--- src/rtl/varredura_pkg.sv ---
// Shared types and constants for the multiplexed 7-segment display scanner.
package varredura_pkg;

  // Scanner states: all anodes off between digits, or one digit lit.
  typedef enum logic [0:0] {
    GUARDA = 1'b0,
    ACESO  = 1'b1
  } estado_t;

  // Largest code the downstream decoder accepts.
  localparam logic [3:0] BCD_MAX = 4'd9;

  // Widest display the scanner supports.
  localparam int MAX_DIGITOS = 8;

  // Mask with the low n bits set; used as the "all anodes off" pattern.
  function automatic logic [MAX_DIGITOS-1:0] anodos_off(input int n);
    logic [MAX_DIGITOS-1:0] m;
    m = {MAX_DIGITOS{1'b0}};
    for (int i = 0; i < MAX_DIGITOS; i++) begin
      if (i < n) begin
        m[i] = 1'b1;
      end else begin
        m[i] = 1'b0;
      end
    end
    return m;
  endfunction

  // Full-width all-off pattern.
  localparam logic [MAX_DIGITOS-1:0] ANODOS_OFF = anodos_off(MAX_DIGITOS);

  // True for nibbles the decoder must never see (A..F).
  function automatic logic nibble_invalido(input logic [3:0] n);
    return (n > BCD_MAX);
  endfunction

endpackage

--- src/rtl/contador_modulo.sv ---
// Dwell-time counter: counts up to 'ultimo' and wraps, raising 'fim' on the last count.
module contador_modulo #(
  parameter int LARGURA = 2
) (
  input  logic               clock,
  input  logic               reset,
  input  logic               limpa,
  input  logic [LARGURA-1:0] ultimo,
  output logic [LARGURA-1:0] contagem,
  output logic               fim
);

  localparam logic [LARGURA-1:0] ZERO = {LARGURA{1'b0}};
  localparam logic [LARGURA-1:0] UM   = LARGURA'(1);

  assign fim = (contagem == ultimo);

  // Count, returning to zero on terminal count (state change) or when cleared.
  always_ff @(posedge clock or posedge reset) begin
    if (reset) begin
      contagem <= ZERO;
    end else if (limpa || fim) begin
      contagem <= ZERO;
    end else begin
      contagem <= contagem + UM;
    end
  end

endmodule

--- src/rtl/varredura_display.sv ---
// Time-multiplexed scanner for a common-anode multi-digit 7-segment display.
// Outputs are registered from the next-state values so they line up with the FSM state.
module varredura_display
  import varredura_pkg::*;
#(
  parameter int NUM_DIGITOS   = 4,
  parameter int CICLOS_DIGITO = 50000,
  parameter int CICLOS_GUARDA = 4
) (
  input  logic                     clock,
  input  logic                     reset,
  input  logic                     habilita,
  input  logic                     suprime_zeros,
  input  logic [4*NUM_DIGITOS-1:0] valores,
  output logic [3:0]               digito,
  output logic [NUM_DIGITOS-1:0]   anodos,
  output logic                     apagado,
  output logic                     inicio_quadro
);

  localparam int MAIOR_CICLO  = (CICLOS_DIGITO > CICLOS_GUARDA) ? CICLOS_DIGITO : CICLOS_GUARDA;
  localparam int LARGURA_CONT = $clog2(MAIOR_CICLO);
  localparam int LARGURA_IND  = $clog2(NUM_DIGITOS);

  localparam logic [NUM_DIGITOS-1:0]   TODOS_OFF = NUM_DIGITOS'(anodos_off(NUM_DIGITOS));
  localparam logic [NUM_DIGITOS-1:0]   ANODO_UM  = NUM_DIGITOS'(1);
  localparam logic [LARGURA_IND-1:0]   IND_ZERO  = {LARGURA_IND{1'b0}};
  localparam logic [LARGURA_IND-1:0]   IND_UM    = LARGURA_IND'(1);
  localparam logic [LARGURA_IND-1:0]   IND_ULT   = LARGURA_IND'(NUM_DIGITOS - 1);
  localparam logic [LARGURA_CONT-1:0]  ULT_DIG   = LARGURA_CONT'(CICLOS_DIGITO - 1);
  localparam logic [LARGURA_CONT-1:0]  ULT_GUA   = LARGURA_CONT'(CICLOS_GUARDA - 1);

  estado_t                   estado_r, estado_s;
  logic [LARGURA_IND-1:0]    indice_r, indice_s;
  logic [4*NUM_DIGITOS-1:0]  snap_val_r, snap_val_s;
  logic                      snap_sup_r, snap_sup_s;

  logic [LARGURA_CONT-1:0]   ultimo_s;
  logic [LARGURA_CONT-1:0]   contador_s;
  logic                      fim_s;

  logic [3:0]                nib_s [NUM_DIGITOS];
  logic [NUM_DIGITOS-1:0]    zeros_acima_s;
  logic [3:0]                nibble_s;
  logic                      branco_s;

  logic [NUM_DIGITOS-1:0]    anodos_s;
  logic [3:0]                digito_s;
  logic                      apagado_s;
  logic                      inicio_s;

  assign ultimo_s = (estado_r == ACESO) ? ULT_DIG : ULT_GUA;

  contador_modulo #(
    .LARGURA (LARGURA_CONT)
  ) u_contador (
    .clock    (clock),
    .reset    (reset),
    .limpa    (~habilita),
    .ultimo   (ultimo_s),
    .contagem (contador_s),
    .fim      (fim_s)
  );

  // Next state, digit index and frame snapshot.
  always_comb begin
    estado_s   = estado_r;
    indice_s   = indice_r;
    snap_val_s = snap_val_r;
    snap_sup_s = snap_sup_r;
    if (!habilita) begin
      estado_s = GUARDA;
      indice_s = IND_ZERO;
    end else begin
      case (estado_r)
        GUARDA: begin
          if (fim_s) begin
            estado_s = ACESO;
            if (indice_r == IND_ZERO) begin
              snap_val_s = valores;
              snap_sup_s = suprime_zeros;
            end else begin
              snap_val_s = snap_val_r;
              snap_sup_s = snap_sup_r;
            end
          end else begin
            estado_s = GUARDA;
          end
        end
        ACESO: begin
          if (fim_s) begin
            estado_s = GUARDA;
            if (indice_r == IND_ULT) begin
              indice_s = IND_ZERO;
            end else begin
              indice_s = indice_r + IND_UM;
            end
          end else begin
            estado_s = ACESO;
          end
        end
        default: begin
          estado_s = GUARDA;
          indice_s = IND_ZERO;
        end
      endcase
    end
  end

  // Blanking of the digit about to be shown: invalid code or leading zero.
  always_comb begin
    logic acumula;
    acumula = 1'b1;
    for (int i = NUM_DIGITOS - 1; i >= 0; i--) begin
      nib_s[i]         = snap_val_s[4*i +: 4];
      acumula          = acumula & (snap_val_s[4*i +: 4] == 4'd0);
      zeros_acima_s[i] = acumula;
    end
    nibble_s = nib_s[indice_s];
    if (nibble_invalido(nibble_s)) begin
      branco_s = 1'b1;
    end else if (snap_sup_s && (indice_s != IND_ZERO) && zeros_acima_s[indice_s]) begin
      branco_s = 1'b1;
    end else begin
      branco_s = 1'b0;
    end
  end

  // Output values for the next cycle, derived from the next state.
  always_comb begin
    anodos_s  = TODOS_OFF;
    digito_s  = 4'd0;
    apagado_s = 1'b1;
    if ((estado_s == ACESO) && !branco_s) begin
      anodos_s  = ~(ANODO_UM << indice_s);
      digito_s  = nibble_s;
      apagado_s = 1'b0;
    end else begin
      anodos_s  = TODOS_OFF;
      digito_s  = 4'd0;
      apagado_s = 1'b1;
    end
    inicio_s = (estado_r == GUARDA) && (estado_s == ACESO) && (indice_s == IND_ZERO);
  end

  // FSM and snapshot registers.
  always_ff @(posedge clock or posedge reset) begin
    if (reset) begin
      estado_r   <= GUARDA;
      indice_r   <= IND_ZERO;
      snap_val_r <= {(4*NUM_DIGITOS){1'b0}};
      snap_sup_r <= 1'b0;
    end else begin
      estado_r   <= estado_s;
      indice_r   <= indice_s;
      snap_val_r <= snap_val_s;
      snap_sup_r <= snap_sup_s;
    end
  end

  // Registered outputs; reset turns every anode off immediately.
  always_ff @(posedge clock or posedge reset) begin
    if (reset) begin
      anodos        <= TODOS_OFF;
      digito        <= 4'd0;
      apagado       <= 1'b1;
      inicio_quadro <= 1'b0;
    end else begin
      anodos        <= anodos_s;
      digito        <= digito_s;
      apagado       <= apagado_s;
      inicio_quadro <= inicio_s;
    end
  end

endmodule

--- config.mk ---
export PLATFORM = asap7
export DESIGN_NAME = varredura_display
export DESIGN_NICKNAME = d
export VERILOG_FILES = /design/src/rtl/varredura_pkg.sv /design/src/rtl/contador_modulo.sv /design/src/rtl/varredura_display.sv
export SDC_FILE = /design/constraint.sdc
export NUM_CORES = 1
export LEC_CHECK = 0
export BUFFER_PORTS_ARGS = -buffer_cell BUFx3_ASAP7_75t_R
export CAP_MARGIN = 20
export CORE_MARGIN = 1
export CORE_UTILIZATION = 59
export CORNER = WC
export CTS_CLUSTER_DIAMETER = 5
export DETAILED_ROUTE_END_ITERATION = 8
export PLACE_DENSITY = 0.83
export SETUP_SLACK_MARGIN = 30.0
export SYNTH_ARGS = -nofsm -noshare
export SYNTH_HDL_FRONTEND = slang
export SYNTH_SLANG_ARGS = --single-unit
--- constraint.sdc ---
# times in ps, capacitances in fF
create_clock -name clock -period 650 [get_ports clock]
set_input_delay 130 -clock clock [delete_from_list [all_inputs] [get_ports clock]]
set_output_delay 130 -clock clock [all_outputs]
set_load 5 [all_outputs]
--- asap7_excerpts/config.mk ---
# Excerpt of asap7/config.mk
# The design's config.mk overrides what is set with ?=.
export DONT_USE_CELLS          = *x1p*_ASAP7* *xp*_ASAP7*
export DONT_USE_CELLS          += SDF* ICG*
export PLACE_DENSITY ?= 0.60
export MIN_ROUTING_LAYER       ?= M2
export MIN_CLK_ROUTING_LAYER   ?= M4
export MAX_ROUTING_LAYER       ?= M7
--- asap7_excerpts/tech.lef ---
# Excerpt of asap7/lef/asap7_tech_1x_201209.lef
LAYER M2
  TYPE ROUTING ;
  DIRECTION HORIZONTAL ;
  WIDTH 0.018 ;
  PITCH 0.045 0.036 ;
END M2
LAYER M3
  TYPE ROUTING ;
  DIRECTION VERTICAL ;
  PITCH 0.036 ;
  WIDTH 0.018 ;
END M3
LAYER M4
  TYPE ROUTING ;
  DIRECTION HORIZONTAL ;
  PITCH 0.048 ;
  WIDTH 0.024 ;
END M4
LAYER M5
  TYPE ROUTING ;
  DIRECTION VERTICAL ;
  PITCH 0.048 ;
  WIDTH 0.024 ;
END M5
LAYER M6
  TYPE ROUTING ;
  DIRECTION HORIZONTAL ;
  PITCH 0.064 ;
  WIDTH 0.032 ;
END M6
LAYER M7
  TYPE ROUTING ;
  DIRECTION VERTICAL ;
  PITCH 0.064 ;
  WIDTH 0.032 ;
  TYPE ROUTING ;
  DIRECTION VERTICAL ;
END M7
# Excerpt of asap7/lef/asap7sc7p5t_28_R_1x_220121a.lef
SITE asap7sc7p5t
  CLASS CORE ;
  SIZE 0.054 BY 0.270 ;
END asap7sc7p5t
--- asap7_excerpts/setRC.tcl ---
# Excerpt of asap7/setRC.tcl
# kohm/um and fF/um, for estimates until the routed wires are extracted.
set_layer_rc -layer M2 -resistance 4.62311E-02 -capacitance 1.84542E-01
set_layer_rc -layer M3 -resistance 3.63251E-02 -capacitance 1.53955E-01
set_layer_rc -layer M4 -resistance 2.03083E-02 -capacitance 1.89434E-01
set_layer_rc -layer M5 -resistance 1.93005E-02 -capacitance 1.71593E-01
set_layer_rc -layer M6 -resistance 1.18619E-02 -capacitance 1.76146E-01
set_layer_rc -layer M7 -resistance 1.25311E-02 -capacitance 1.47030E-01
set_wire_rc -signal -resistance 3.23151E-02 -capacitance 1.73323E-01
set_wire_rc -clock -resistance 5.13971E-02 -capacitance 1.44549E-01
--- asap7_excerpts/cells.lib ---
/* Excerpt of the cell library that the flow read, with its values unchanged. Cells: for some kinds
   of gate, the type with the most instances after synthesis (run 1). Some cells of the worst setup
   path after synthesis (run 1) are included. Delay tables are given for some arcs of that path.
   Further tables are examples, with their first few index points only. All files have the units and
   conditions of the first. Other cells, attributes and tables are omitted. */
/* asap7/lib/NLDM/asap7sc7p5t_INVBUF_RVT_SS_nldm_220122.lib.gz */
library (asap7sc7p5t_INVBUF_RVT_SS_nldm_211120) {
  delay_model : table_lookup;
  capacitive_load_unit (1,ff);
  leakage_power_unit : "1pW";
  time_unit : "1ps";
  voltage_unit : "1V";
  nom_temperature : 100;
  nom_voltage : 0.63;
  operating_conditions (PVT_0P63V_100C) {
    process : 1;
    temperature : 100;
    voltage : 0.63;
  }
  cell (INVx1_ASAP7_75t_R) {
    area : 0.04374;
    leakage_power () {
      value : 707.158;
    }
    pin (Y) {
      direction : output;
      function : "!A";
      max_capacitance : 46.08;
    }
    pin (A) {
      direction : input;
      capacitance : 0.578766;
    }
  }
}
/* asap7/lib/NLDM/asap7sc7p5t_SEQ_RVT_SS_nldm_220123.lib */
library (asap7sc7p5t_SEQ_RVT_SS_nldm_220123) {
  lu_table_template (delay_template_7x7) {
    variable_1 : input_net_transition;
    variable_2 : total_output_net_capacitance;
  }
  power_lut_template (passive_power_template_7x1) {
    variable_1 : input_transition_time;
  }
  cell (DFFASRHQNx1_ASAP7_75t_R) {
    area : 0.37908;
    leakage_power () {
      value : 4004.39;
    }
    pin (QN) {
      direction : output;
      function : "IQN";
      max_capacitance : 46.08;
      timing () {
        related_pin : "CLK";
        timing_sense : non_unate;
        timing_type : rising_edge;
        cell_fall (delay_template_7x7) {
          index_1 ("5, 10, 20, 40, 80, 160, 320");
          index_2 ("0.72, 1.44, 2.88, 5.76, 11.52, 23.04, 46.08");
          values ( \
            "80.3453, 89.6984, 103.894, 124.444, 157.11, 215.258, 327.35", \
            "82.1774, 91.5516, 105.75, 126.286, 158.988, 217.08, 329.112", \
            "85.879, 95.2297, 109.433, 129.978, 162.66, 220.817, 332.963", \
            "92.7843, 102.134, 116.347, 136.878, 169.595, 227.733, 339.94", \
            "103.8, 113.186, 127.4, 147.952, 180.674, 238.76, 350.848", \
            "119.48, 128.851, 143.06, 163.615, 196.357, 254.443, 366.515", \
            "141.763, 151.05, 165.217, 185.76, 218.484, 276.574, 388.898" \
          );
        }
      }
    }
    pin (CLK) {
      direction : input;
      capacitance : 0.433982;
      internal_power () {
        when : "(!D * !RESETN * !SETN * !QN)";
        rise_power (passive_power_template_7x1) {
          index_1 ("5, 10");
          values ( \
            "0.212268, 0.210696" \
          );
        }
      }
    }
    pin (D) {
      direction : input;
      capacitance : 0.527811;
    }
    pin (RESETN) {
      direction : input;
      capacitance : 0.704025;
    }
    pin (SETN) {
      direction : input;
      capacitance : 1.02641;
    }
    ff (IQN,IQNN) {
      clear : "!SETN";
      clocked_on : "CLK";
      next_state : "!D";
      preset : "!RESETN";
    }
  }
}
/* asap7/lib/NLDM/asap7sc7p5t_SIMPLE_RVT_SS_nldm_211120.lib.gz */
library (asap7sc7p5t_SIMPLE_RVT_SS_nldm_211120) {
  lu_table_template (delay_template_7x7_x1) {
    variable_1 : input_net_transition;
    variable_2 : total_output_net_capacitance;
  }
  cell (AND3x1_ASAP7_75t_R) {
    area : 0.08748;
    leakage_power () {
      value : 1507.8;
    }
    pin (Y) {
      direction : output;
      function : "(A * B * C)";
      max_capacitance : 46.08;
    }
    pin (A) {
      direction : input;
      capacitance : 0.548668;
    }
    pin (B) {
      direction : input;
      capacitance : 0.511133;
    }
    pin (C) {
      direction : input;
      capacitance : 0.510343;
    }
  }
  cell (NAND2x1_ASAP7_75t_R) {
    area : 0.08748;
    leakage_power () {
      value : 1019.9;
    }
    pin (Y) {
      direction : output;
      function : "(!A) + (!B)";
      max_capacitance : 46.08;
    }
    pin (A) {
      direction : input;
      capacitance : 0.924899;
    }
    pin (B) {
      direction : input;
      capacitance : 0.924444;
    }
  }
  cell (OR4x1_ASAP7_75t_R) {
    area : 0.10206;
    pin (Y) {
      direction : output;
      function : "(A) + (B) + (C) + (D)";
      max_capacitance : 46.08;
      timing () {
        related_pin : "D";
        timing_sense : positive_unate;
        timing_type : combinational;
        cell_fall (delay_template_7x7_x1) {
          index_1 ("5, 10, 20, 40, 80, 160, 320");
          index_2 ("0.72, 1.44, 2.88, 5.76, 11.52, 23.04, 46.08");
          values ( \
            "56.8821, 63.1783, 73.3117, 90.016, 119.582, 175.923, 287.422", \
            "57.9101, 64.2198, 74.318, 91.0416, 120.609, 176.954, 288.462", \
            "59.705, 66.0229, 76.118, 92.8381, 122.403, 178.752, 290.258", \
            "62.8918, 69.2171, 79.3043, 96.0238, 125.631, 181.93, 293.455", \
            "68.3739, 74.7798, 84.9038, 101.72, 131.353, 187.615, 299.114", \
            "75.2236, 81.9544, 92.5313, 109.861, 140.027, 196.596, 308.073", \
            "85.4376, 92.6479, 103.887, 121.816, 152.666, 209.758, 321.758" \
          );
        }
      }
    }
    pin (A) {
      direction : input;
      capacitance : 0.553988;
    }
    pin (B) {
      direction : input;
      capacitance : 0.50988;
    }
    pin (C) {
      direction : input;
      capacitance : 0.505853;
    }
    pin (D) {
      direction : input;
      capacitance : 0.524946;
    }
  }
}
## Yosys cells after proc, flatten, opt, wreduce, memory -nomap -nowiden

Cells that the tools add are included.

- Memory bits (read-only): 0
- Memories kept: 0
- Flip-flop bits (word level): 46
- Word-level logic and storage cells: 66
- Memory bits (writable): 0
- Input bits: 20
- Bits in latches: 0

- Reduce and logical (&&, ||, !) cells: 14
- $mul: 0
- Div/mod/pow operators: 0
- Magnitude comparators: 3
- Bitwise logic cells: 7
- Multiplexer cells: 28
- Equality and inequality tests: 2
- Add/sub/neg operators: 2
- Shift-type cells: 1

Operators by type and width:

| kind | count |
|---|---|
| $mux W16 | 6 |
| $add A16 B1 Y16 const B | 1 |
| $eq A16 B16 Y1 | 1 |
| $logic_not A4 Y1 | 4 |
| $mux W4 | 4 |
| $mux W1 | 11 |
| $bmux W4 S2 | 1 |
| $mux W2 | 4 |
| $logic_and A1 B1 Y1 | 5 |
| $gt A4 B4 Y1 const B | 1 |
| $logic_not A2 Y1 | 2 |
| $not A4 Y4 | 1 |
| $shl A1 B2 Y4 const A | 1 |
| $and A1 B1 Y1 | 3 |
| $ge A3 B3 Y1 const B | 1 |
| $lt A2 B3 Y1 const B | 1 |
| $not A2 Y3 | 1 |
| $add A2 B1 Y2 const B | 1 |
| $bmux W1 S2 | 1 |
| $eq A2 B2 Y1 const B | 1 |
| $not A1 Y1 | 2 |
| $pmux W1 S2 | 1 |
| $reduce_bool A2 Y1 | 1 |
| $logic_not A1 Y1 | 1 |
| $logic_or A1 B1 Y1 | 1 |

## Depth between registers and ports, before layout

Gate-level depths: netlist (run 1).

- Depth in word-level cells: 17
- Mapped depth: 12

## Modules after synthesis

Synthesis (run 1) repeated with hierarchy kept, for this count alone.

- Cell total of the unflattened synthesis: 268
- Area, all modules: 38.987 um^2

By module, submodules not included:

| module | seq. area each (um^2) | instances | cells an instance | area each (um^2) |
|---|---|---|---|---|
| varredura_display | 11.372 | 1 | 167 | 24.349 |
| contador_modulo | 6.065 | 1 | 101 | 14.638 |

## Worst setup path before layout (run 1)

No wires, ideal clock.

- Kind: reg2reg
- Start: reg u_contador.contagem[2]
- End: reg u_contador.contagem[15]
- Library setup time: 33.9 ps
- Buffers on the path: 0
- Cell stages (with the launch flop): 9
- Path slack: 25.5 ps
- Arrival time: 590.6 ps
- Path through: DFFASRHQNx1 > OR5x1 > OR4x1 > OR2x2 > OR3x1 > OR3x1 > OR3x1 > XOR2x2 > AND2x2

- Word-level cells in the longest chain between the ends: 3

RTL lines:

| element | line | RTL |
|---|---|---|
| start: declaration | contador_modulo.sv:9 | `output logic [LARGURA-1:0] contagem,` |
| start signal: assignment | contador_modulo.sv:25 | `contagem <= contagem + UM;` |
| branches (longest 2 deep; another with $add A16 B1 Y16) | -- |  |
| $mux W16 (*) | contador_modulo.sv:22 | `end else if (limpa \|\| fim) begin` |

Mark *: on every way between the ends.

## Worst setup path in the final report (run 1)

- Start: reg u_contador.contagem[2]
- End: reg anodos[0]

- Word-level cells in the longest chain between the ends: 16

RTL lines:

| element | line | RTL |
|---|---|---|
| $eq A16 B16 Y1 (*) | contador_modulo.sv:16 | `assign fim = (contagem == ultimo);` |
| $mux W16 | varredura_display.sv:77 | `if (fim_s) begin` |
| $mux W16 | varredura_display.sv:75 | `case (estado_r)` |
| $mux W16 | varredura_display.sv:71 | `if (!habilita) begin` |
| $logic_not A4 Y1 | varredura_display.sv:116 | `acumula = acumula & (snap_val_s[4*i +: 4] == 4'd0);` |
| $and A1 B1 Y1 (3 in series) | varredura_display.sv:116 |  |
| $bmux W1 S2 | varredura_display.sv:122 | `end else if (snap_sup_s && (indice_s != IND_ZERO) && zeros_acima_s[indice_s]) begin` |
| $mux W1 (implied by the code) | varredura_display.sv:122 |  |
| $logic_and A1 B1 Y1 | varredura_display.sv:122 |  |
| $mux W1 | varredura_display.sv:122 |  |
| $mux W1 | varredura_display.sv:120 | `if (nibble_invalido(nibble_s)) begin` |
| $logic_not A1 Y1 | varredura_display.sv:134 | `if ((estado_s == ACESO) && !branco_s) begin` |
| $logic_and A1 B1 Y1 | varredura_display.sv:134 |  |
| $mux W4 (*) | varredura_display.sv:134 |  |
| net anodos_s[0] | varredura_display.sv:47 | `logic [NUM_DIGITOS-1:0] anodos_s;` |
| end signal: assignment | varredura_display.sv:169 | `anodos <= anodos_s;` |
| end: declaration | varredura_display.sv:16 | `output logic [NUM_DIGITOS-1:0] anodos,` |

The timed path passes the listed nets; every way through them passes the cells marked *. The select of a mux whose other input is x is not followed.

## Use of the excerpt's cells after synthesis (run 1)

Instances and area:

| library cell | count | area of all instances (um^2) |
|---|---|---|
| DFFASRHQNx1 | 46 | 17.438 |
| INVx1 | 35 | 1.531 |
| NAND2x1 | 22 | 1.925 |
| AND3x1 | 20 | 1.750 |
| OR4x1 | 3 | 0.306 |
| other types (32) | 136 | 16.198 |
| all cells | 262 | 39.147 |

## Slew, load and delay along the worst setup path after synthesis (run 1)

No wires, ideal clock.

- Kind: reg2reg
- Launch clock arrival: 0.0 ps

Arc by arc:

| library cell | timing arc | edges | input transition (ps) | fanout | load (fF) | cell delay (ps) |
|---|---|---|---|---|---|---|
| DFFASRHQNx1 | CLK to QN | rise to fall | 0.0 | 6 | 4.38 | 112.7 |
| OR5x1 | C to Y | fall to fall | 74.1 | 5 | 3.30 | 100.0 |
| OR4x1 | D to Y | fall to fall | 53.4 | 4 | 2.42 | 78.0 |
| OR2x2 | B to Y | fall to fall | 40.5 | 3 | 1.94 | 47.0 |
| OR3x1 | C to Y | fall to fall | 21.7 | 4 | 2.42 | 58.3 |
| OR3x1 | C to Y | fall to fall | 36.9 | 4 | 2.42 | 61.1 |
| OR3x1 | C to Y | fall to fall | 36.3 | 2 | 1.40 | 54.5 |
| XOR2x2 | B to Y | fall to rise | 26.8 | 1 | 0.49 | 51.6 |
| AND2x2 | B to Y | rise to rise | 14.5 | 1 | 0.53 | 27.5 |

- Arrival time: 590.6 ps
- Data required time: 616.1 ps
- Path slack: 25.5 ps

==> results of run 1 <==
-- worst paths after layout --
check	cells after the start	from	slack [ps]	endpoint
max	9	u_contador.contagem[2]	28	anodos[0]
min	2	valores[0]	64	snap_val_r[0]
max reg2reg	9	u_contador.contagem[2]	28	anodos[0]
min reg2reg	1	snap_val_r[2]	81	snap_val_r[2]
max in group asynchronous	3	reset	407	u_contador.contagem[4]
min in group asynchronous	2	reset	78	snap_val_r[4]
-- state kept, by name, indices dropped and copies added (netlist names), 2 cells and up --
name                 flops
anodos                   4
digito                   4
indice_r                 2
u_contador.contagem     16
snap_val_r              16
-- power by group --
group	switching, mW	internal [mW]
registers	0.00690	0.0696
logic	0.0312	0.0303
clock network	0.0220	0.0129
total	0.0601	0.113
-- stage by stage --
stage,total power [mW],area (um^2),std cells
final,0.1733,47.79,429
after global routing,0.1790,47.79,429
after CTS,0.1718,47.17,421
after detailed placement,0.1372,45.75,405
after global placement,0.1360,45.75,405
after floorplan,0.1276,41.12,307
-- kinds of logic (layout without fill, tap and decap cells) --
group,Yosys count,count (layout),share of synthesized area
buffers and inverters,46,110,0.07039
DFF,46,46,0.4454
xor gates and xnor gates,4,4,0.01639
AOI/OAI and AO/OA,50,50,0.1762
other,1,46,0.001117
and+or+nand+nor,115,115,0.2905
-- layout by cell type (no fill, tap or decap), types with 6 or more instances in the layout --
| cell | synthesis | final |
|---|---|---|
| TIEHIx1 | 1 | 46 |
| AOI21x1 | 6 | 6 |
| OA21x2 | 8 | 8 |
| OR3x1 | 7 | 7 |
| OAI21x1 | 7 | 7 |
| DFFASRHQNx1 | 46 | 46 |
| BUFx3 | 0 | 36 |
| NAND2x1 | 22 | 22 |
| AND3x1 | 20 | 20 |
| AND4x1 | 11 | 11 |
| BUFx2 | 2 | 35 |
| AO31x2 | 9 | 9 |
| INVx1 | 35 | 33 |
| AND2x2 | 11 | 11 |
| OR5x1 | 8 | 8 |
| NOR2x1 | 6 | 6 |
-- cell type report --
cell class	count	area, um^2	share of cell area
tie cells	46	2.012	0.04210
well taps	58	1.691	0.03539
multi-input cells	169	18.92	0.3960
clock inverters	2	0.1895	0.003966
inverters	36	1.633	0.03417
repair buffers	66	5.336	0.1117
flip-flops and latches	46	17.44	0.3649
clock buffers	6	0.5686	0.01190
-- routing by layer --
metal / part of all wire / routed length [um]
M7: 0 / 0
M3: 0.55 / 419
M5: 0.040 / 30
M6: 0 / 0
M4: 0.073 / 55
M2: 0.33 / 250
-- worst register-to-register path: cells and delay by family (launching register included) --
family	cells	stage delay (ps)
buffers and inverters	1	39
AND/OR/NAND/NOR	5	313
AO/OA/AOI/OAI	3	157
flip-flops	1	116
-- cells in the mapped netlist (2+ instances only) --
master / number
BUFx6f: 3
OR5x1: 8
OR2x2: 5
AND4x2: 3
AO22x1: 5
AND2x2: 11
BUFx4f: 5
AND3x1: 20
AO31x2: 9
XOR2x2: 3
BUFx2: 2
AND5x1: 4
OR4x2: 3
OR3x1: 7
OA211x2: 5
OR3x2: 4
NAND3x1: 5
OAI21x1: 7
AOI21x1: 6
AND4x1: 11
OA21x2: 8
AO21x1: 5
NOR2x1: 6
NAND2x1: 22
OR4x1: 3
DFFASRHQNx1: 46
INVx1: 35
AOI211x1: 2
-- what timing repair did --
action,in CTS,in global routing
pin swaps,2,14
setup endpoints to repair,8,7
setup buffers,8,8
gates resized for setup,2,1
==> reports/metrics.csv, run 1 <==
metric,value,unit
die-height,10.15,um
synthesis.area,39.15,um^2
critPathCaptureType,flop,
num_antenna_cells,0,
tightest_slew,226.0,ps
period_minus_slack,622.4,ps
critPathTopFamily,simple AND/OR/NAND/NOR gates,
worst-setup-path-type,reg -> reg,
final_antenna_net_count,0,
grt_use_m3,0.2043,
crit_buf_inv,1,
grt_max_degree,33,
io_buffer_count,29,
route.vias.total,2844,
clock_path_buffers,2,
clock.fmax,1607,MHz
crit_path_top_delay_cell,DFFASRHQNx1,
die_w,10.15,um
core-area,63.42,um^2
syn_avg_cell_area,0.1494,um^2
grtUsagem2,0.1970,
die_area,102.9,um^2
start_util,0.6172,
yosysWarningCount,1,
power.density,3625,nW/um^2
drv_slew,0,
drtIter0Drc,64,
ys_ff_latch,46,
cts-buffers-inserted,5,
grt_pass1_wl,1222,um
fillers,358,
cts_max_level,2,
cts_tree,done,
grt_pass1_vias,2705,
synth_cell_types,37,
critPathLaunchType,flop,
wl,756,um
cp_data_arrival_time,710,ps
synth_flop_cell,DFFASRHQNx1,
finClkSkew,10.57,ps
min_path_type,in -> reg,
finalCritPeriodShare,0.9575,
worst_slack,27.62,ps
status,completed,
clock-sinks,46,
cp_data_required_time,737,ps
maxCapViolations,0,
rows,29,
finish.utilization,0.7536,
place_ws,-1.156,ps
seq_area_frac_synth,0.4454,
path_clk_slew,71,ps
wl_per_cell,1.762,um
route.detailed.drc,0,
syn_inst,262,
fin_hold_ws,63.77,ps
yosys.area.top_type,DFFASRHQNx1,
clock_latency,86,ps
crit_fanout,7,
drt_pre_antenna_iters,3,
num-nets-final,390,
drive_above_1_share,0.3612,
m4_usage,0.02230,
via_per_inst,6.629,
rsz0062_at_grt,true,
synth.area.top_cells,"DFFASRHQNx1, AO31x2, NAND2x1",
path_cells,"BUFx3, OR4x2, OA21x2, OR5x1, AND2x6, OA211x2, OR4x1, AO21x2, OR3x2",
grt_overflow,0,
peakVddDrop,1.030,mV
ctsHoldBuffers,0,
track_usage,0.09293,
netlist.area_leader.share,0.4454,
leakage,499.6,nW
fin_setup_tns,0,ps
setup_viol,0,
synth-async-reset-ratio,1.000,
area_growth,22.09,%
cts_root_buf,BUFx2,
gp_congestion,0.6203,
io_pins,30,
slowest_delay,116,ps
top_usage_layer,M3,
relSlewSlack,0.2937,
finalHoldViolations,0,
hpwlAfterDp,578.7,um
Power figures use the tool's default switching activity.
==> run 2: changes to the inputs <==
Settings changed: CORE_UTILIZATION 59 to 39, PLACE_DENSITY 0.83 to 0.6.
==> run 2 against run 1 <==
Compared with the run above:
- die area increased by 40%
- critical endpoint is now anodos[3]
- power decreased by 3.0%
- largest cell class unchanged
- sequential cell count stayed put
==> reports/metrics.csv, run 2 (same netlist as run 1, synthesis figures left out) <==
metric,value,unit
io_pins,30,
startpoint,u_contador.contagem[2],
rsz0062_at_grt,true,
leakage,508.8,nW
path_clk_slew,66,ps
critPathTopFamily,simple AND/OR/NAND/NOR gates,
p_total,168.1,uW
drt_pre_antenna_iters,3,
grt_overflow,0,
route.detailed.drc,0,
grt_pass1_vias,2659,
tightest_slew,191.4,ps
crit_path_top_delay_cell,DFFASRHQNx1,
io_buffer_count,29,
route.vias.total,2790,
drtIter0Drc,40,
maxCapViolations,0,
core-area,97.10,um^2
track_usage,0.06345,
clock_latency,85,ps
via_per_inst,6.270,
drive_above_1_share,0.3646,
dr_wl_m4,37,um
start_util,0.4031,
clock-sinks,46,
slowest_delay,106,ps
cts-buffers-inserted,5,
fillers,544,
cts_root_buf,BUFx2,
wl_m3,390,um
final_cell_area,48.41,um^2
finalHoldViolations,0,
num_antenna_cells,0,
wl_m2,284,um
drv_slew,0,
setup_viol,0,
critPathLaunchType,flop,
die_area,144.4,um^2
reg_top3,"snap_val_r x16, u_contador.contagem x16",
hpwlAfterDp,588.2,um
critPathCaptureType,flop,
worst_slack,32.79,ps
finClkSkew,10.74,ps
gp_congestion,0.5753,
crit_buf_inv,1,
power.density,3474,nW/um^2
status,completed,
area_growth,23.65,%
cts_max_level,2,
timing.rr.start,u_contador.contagem[2],
grt_pass1_wl,1206,um
final_antenna_net_count,0,
r2r_setup_slack,33,ps
path_cells,"BUFx3, OR4x2, OA21x2, OR5x1, AO22x1, OA211x2, OR4x1, AO21x2, OR3x2",
finish.utilization,0.4985,
clock_path_buffers,2,
rows,36,
clock.fmax,1620,MHz
num-nets-final,392,
place_area,47.02,um^2
most-common-layout-cells,"DFFASRHQNx1, TIEHIx1, BUFx3",
cts_tree,done,
grt_max_degree,29,
worst-setup-path-type,reg -> reg,
min_path_type,in -> async,
period_minus_slack,617.2,ps
die_w,12.02,um
die-height,12.02,um
place_ws,20.47,ps
cp_data_required_time,735,ps
relSlewSlack,0.4018,
finalCritPeriodShare,0.9496,
crit_fanout,7,
fin_setup_tns,0,ps
wl,742,um
wl_per_cell,1.667,um
ctsHoldBuffers,0,
peakVddDrop,1.588,mV
cp_data_arrival_time,702,ps
[run 2: cell types whose count changed in the layout (fill, tap and decap cells not counted), sizes merged]
cell | previous run | this run
BUF | 72 | 74
[run 2: report_power, final]
| group | switching, mW | internal (mW) | leakage [nW] | total (mW) |
|---|---|---|---|---|
| logic | 0.0296 | 0.0294 | 393 | 0.0594 |
| clock network | 0.0208 | 0.0114 | 10.1 | 0.0322 |
| registers | 0.00690 | 0.0695 | 105 | 0.0765 |
| total | 0.0574 | 0.110 | 509 | 0.168 |
[run 2: path summary, 6_finish.rpt]
check	cells past startpoint	end
worst min register to register	1	snap_sup_r
worst max-delay path	9	anodos[3]
worst max register to register	9	anodos[3]
min in group clock	2	snap_val_r[3]
worst min-delay path	2	inicio_quadro
max in group asynchronous	3	snap_val_r[14]
[run 2: repair_timing]
item / in CTS / in global routing
endpoints found under the setup margin: 7 / 7
gates resized for setup: 2 / 5
setup buffers: 5 / 3
pin swaps: 3 / 9
[run 2: cell type report]
class,instances,area [um^2],share of cell area
multi-input cells,169,18.94,0.3913
repair buffers,68,5.628,0.1163
tie cells,46,2.012,0.04157
clock inverters,2,0.1458,0.003012
clock buffers,6,0.5395,0.01114
inverters,36,1.604,0.03313
well taps,72,2.100,0.04337
flip-flops and latches,46,17.44,0.3602
[run 2: per-layer routing]
metal | share of wire | GRT usage
M2 | 0.38 | 0.1330
M3 | 0.53 | 0.1380
M4 | 0.050 | 0.01493
M5 | 0.038 | 0.02217
M6 | 0 | 0
M7 | 0 | 0
[run 2: stage by stage]
stage	cells	hold slack, ps
floorplan	307	77.10
global placement	429	84.29
detailed placement	429	83.53
CTS	442	57.37
global route	445	54.33
finish	445	57.05
[run 2: worst register-to-register path, delay by kind of cell (launching register included)]
kind	cells	stage delay (ps)
AOI/OAI and AO/OA	4	201
buffers and inverters	1	36
DFF	1	106
and+or+nand+nor	4	276
==> run 3: changes to the inputs <==
Settings changed: BUFFER_PORTS_ARGS -buffer_cell BUFx3_ASAP7_75t_R to unset, CTS_BUF_LIST set to BUFx4_ASAP7_75t_R BUFx8_ASAP7_75t_R, CTS_CLUSTER_DIAMETER 5 to unset, DONT_BUFFER_PORTS set to 1, PLACE_DENSITY 0.6 to 0.58.
==> run 3 against run 2 <==
Compared with the run above:
- sequential power about the same
- final cell count down 8.3%
- combinational power down 4.7%
- final area down 6.5%
- clock-buffer cell count up 1
- non-clock buffer count down 36
- sequential share of layout area up 2.5 points
- wire length down 1.8%
- worst hold slack worse by 15 ps
- clock skew down 5.7 ps
- critical path type unchanged
==> reports/metrics.csv, run 3 (same netlist as run 1, synthesis figures left out) <==
metric,value,unit
status,completed,
tightest_slew,176.1,ps
relSlewSlack,0.4498,
grt_overflow,0,
grt_pass1_vias,2467,
crit_fanout,7,
power.density,3689,nW/um^2
finalHoldViolations,0,
worstReg2RegEnd,anodos[2],
setup_viol,0,
drive_above_1_share,0.2976,
route.detailed.drc,0,
clock-sinks,46,
die-height,12.02,um
reg2reg_depth,8,
hold_depth,1,
ff_latch_area,17.44,um^2
track_usage,0.06193,
cts_root_buf,BUFx4,
worst_slack,44.24,ps
multi_input_area,18.94,um^2
via_per_inst,6.525,
hpwlAfterDp,582.8,um
final_antenna_net_count,0,
cp_data_required_time,729,ps
worst-setup-path-type,reg -> reg,
cp_data_arrival_time,685,ps
clock_latency,81,ps
drv_slew,0,
drt_pre_antenna_iters,4,
num_antenna_cells,0,
grt_max_degree,26,
p_total,167.0,uW
hold_start,habilita,
cts-buffers-inserted,5,
r2r_setup_slack,44,ps
maxCapViolations,0,
drtIter0Drc,96,
place_area,43.81,um^2
critPathCaptureType,flop,
fin_setup_tns,0,ps
fin_hold_ws,42.07,ps
route.vias.total,2662,
grt_pass1_wl,1175,um
cts_tree,done,
finalCritPeriodShare,0.9319,
fillers,525,
gp_congestion,0.5325,
rsz0062_at_grt,false,
start_util,0.4031,
cts_max_level,2,
final_cell_area,45.27,um^2
io_pins,30,
place_ws,10.46,ps
min_to,u_contador.contagem[5],
num-nets-final,356,
clock.fmax,1651,MHz
timing.rr.start,indice_r[1],
peakVddDrop,1.558,mV
period_minus_slack,605.8,ps
most-common-layout-cells,"DFFASRHQNx1, TIEHIx1, INVx1",
wl,729,um
area_growth,15.64,%
die_w,12.02,um
finClkSkew,5.033,ps
reg_top3,"snap_val_r x16, u_contador.contagem x16",
min_path_type,in -> reg,
core-area,97.10,um^2
die_area,144.4,um^2
clock_path_buffers,2,
critPathLaunchType,flop,
leakage,438.6,nW
rows,36,
path_clk_slew,36,ps
wl_per_cell,1.787,um
io_buffer_count,0,
## run 3: worst max-delay path: stages, from the launching register on
cell and delay (ps):
DFFASRHQNx1 121, AND5x1 79, NAND3x1 40, OR5x1 90, AO22x1 46, OA211x2 56, OR4x1 61, AO21x2 53
OR3x2 57
## run 3: area by class of cell
| class | instances | area share |
|---|---|---|
| timing repair buffer | 32 | 0.05411 |
| sequential | 46 | 0.3852 |
| multi-input combinational | 169 | 0.4184 |
| tap | 72 | 0.04638 |
| inverter | 36 | 0.03575 |
| tie | 46 | 0.04444 |
| clock buffer | 7 | 0.01578 |
## run 3: how the worst max path moves through the flow
stage                                start                      end  slack [ps]  cells after the start
floorplan           u_contador.contagem[2]  u_contador.contagem[15]          30                      8
global placement                  estado_r                anodos[0]          22                      8
detailed placement                estado_r                anodos[2]          10                      8
CTS                               estado_r                anodos[2]          34                      8
global route                   indice_r[1]                anodos[1]          33                      8
finish                         indice_r[1]                anodos[2]          44                      8
## run 3: through the flow
step	std cells	util
5_1_grt	408	0.4662
3_3_place_gp	392	0.4512
2_1_floorplan	307	-
3_5_place_dp	392	0.4512
6_report	408	0.4662
4_1_cts	401	0.4604
## run 3: repair_timing
item / 4_1_cts / 5_1_grt
gates resized for setup: 2 / 3
pin swaps: 0 / 7
cloned: 0 / 0
endpoints found under the setup margin: 5 / 6
hold buffers: 0 / 0
setup buffers: 2 / 7
endpoints found under the hold margin: 0 / 0
## run 3: per-layer routing
| layer | vias up | GRT usage | wire, um |
|---|---|---|---|
| M1 | 1031 | - | - |
| M2 | 1494 | 0.1352 | 285 |
| M3 | 112 | 0.1341 | 381 |
| M4 | 25 | 0.01493 | 39 |
| M5 | 0 | 0.01627 | 22 |
| M6 | 0 | 0 | 0 |
| M7 | - | 0 | 0 |
## run 3: power breakdown
part	total [mW]	leakage (nW)	switching, mW	internal (mW)
clock network	0.0340	11.6	0.0188	0.0152
logic	0.0566	322	0.0292	0.0271
registers	0.0764	105	0.00654	0.0697
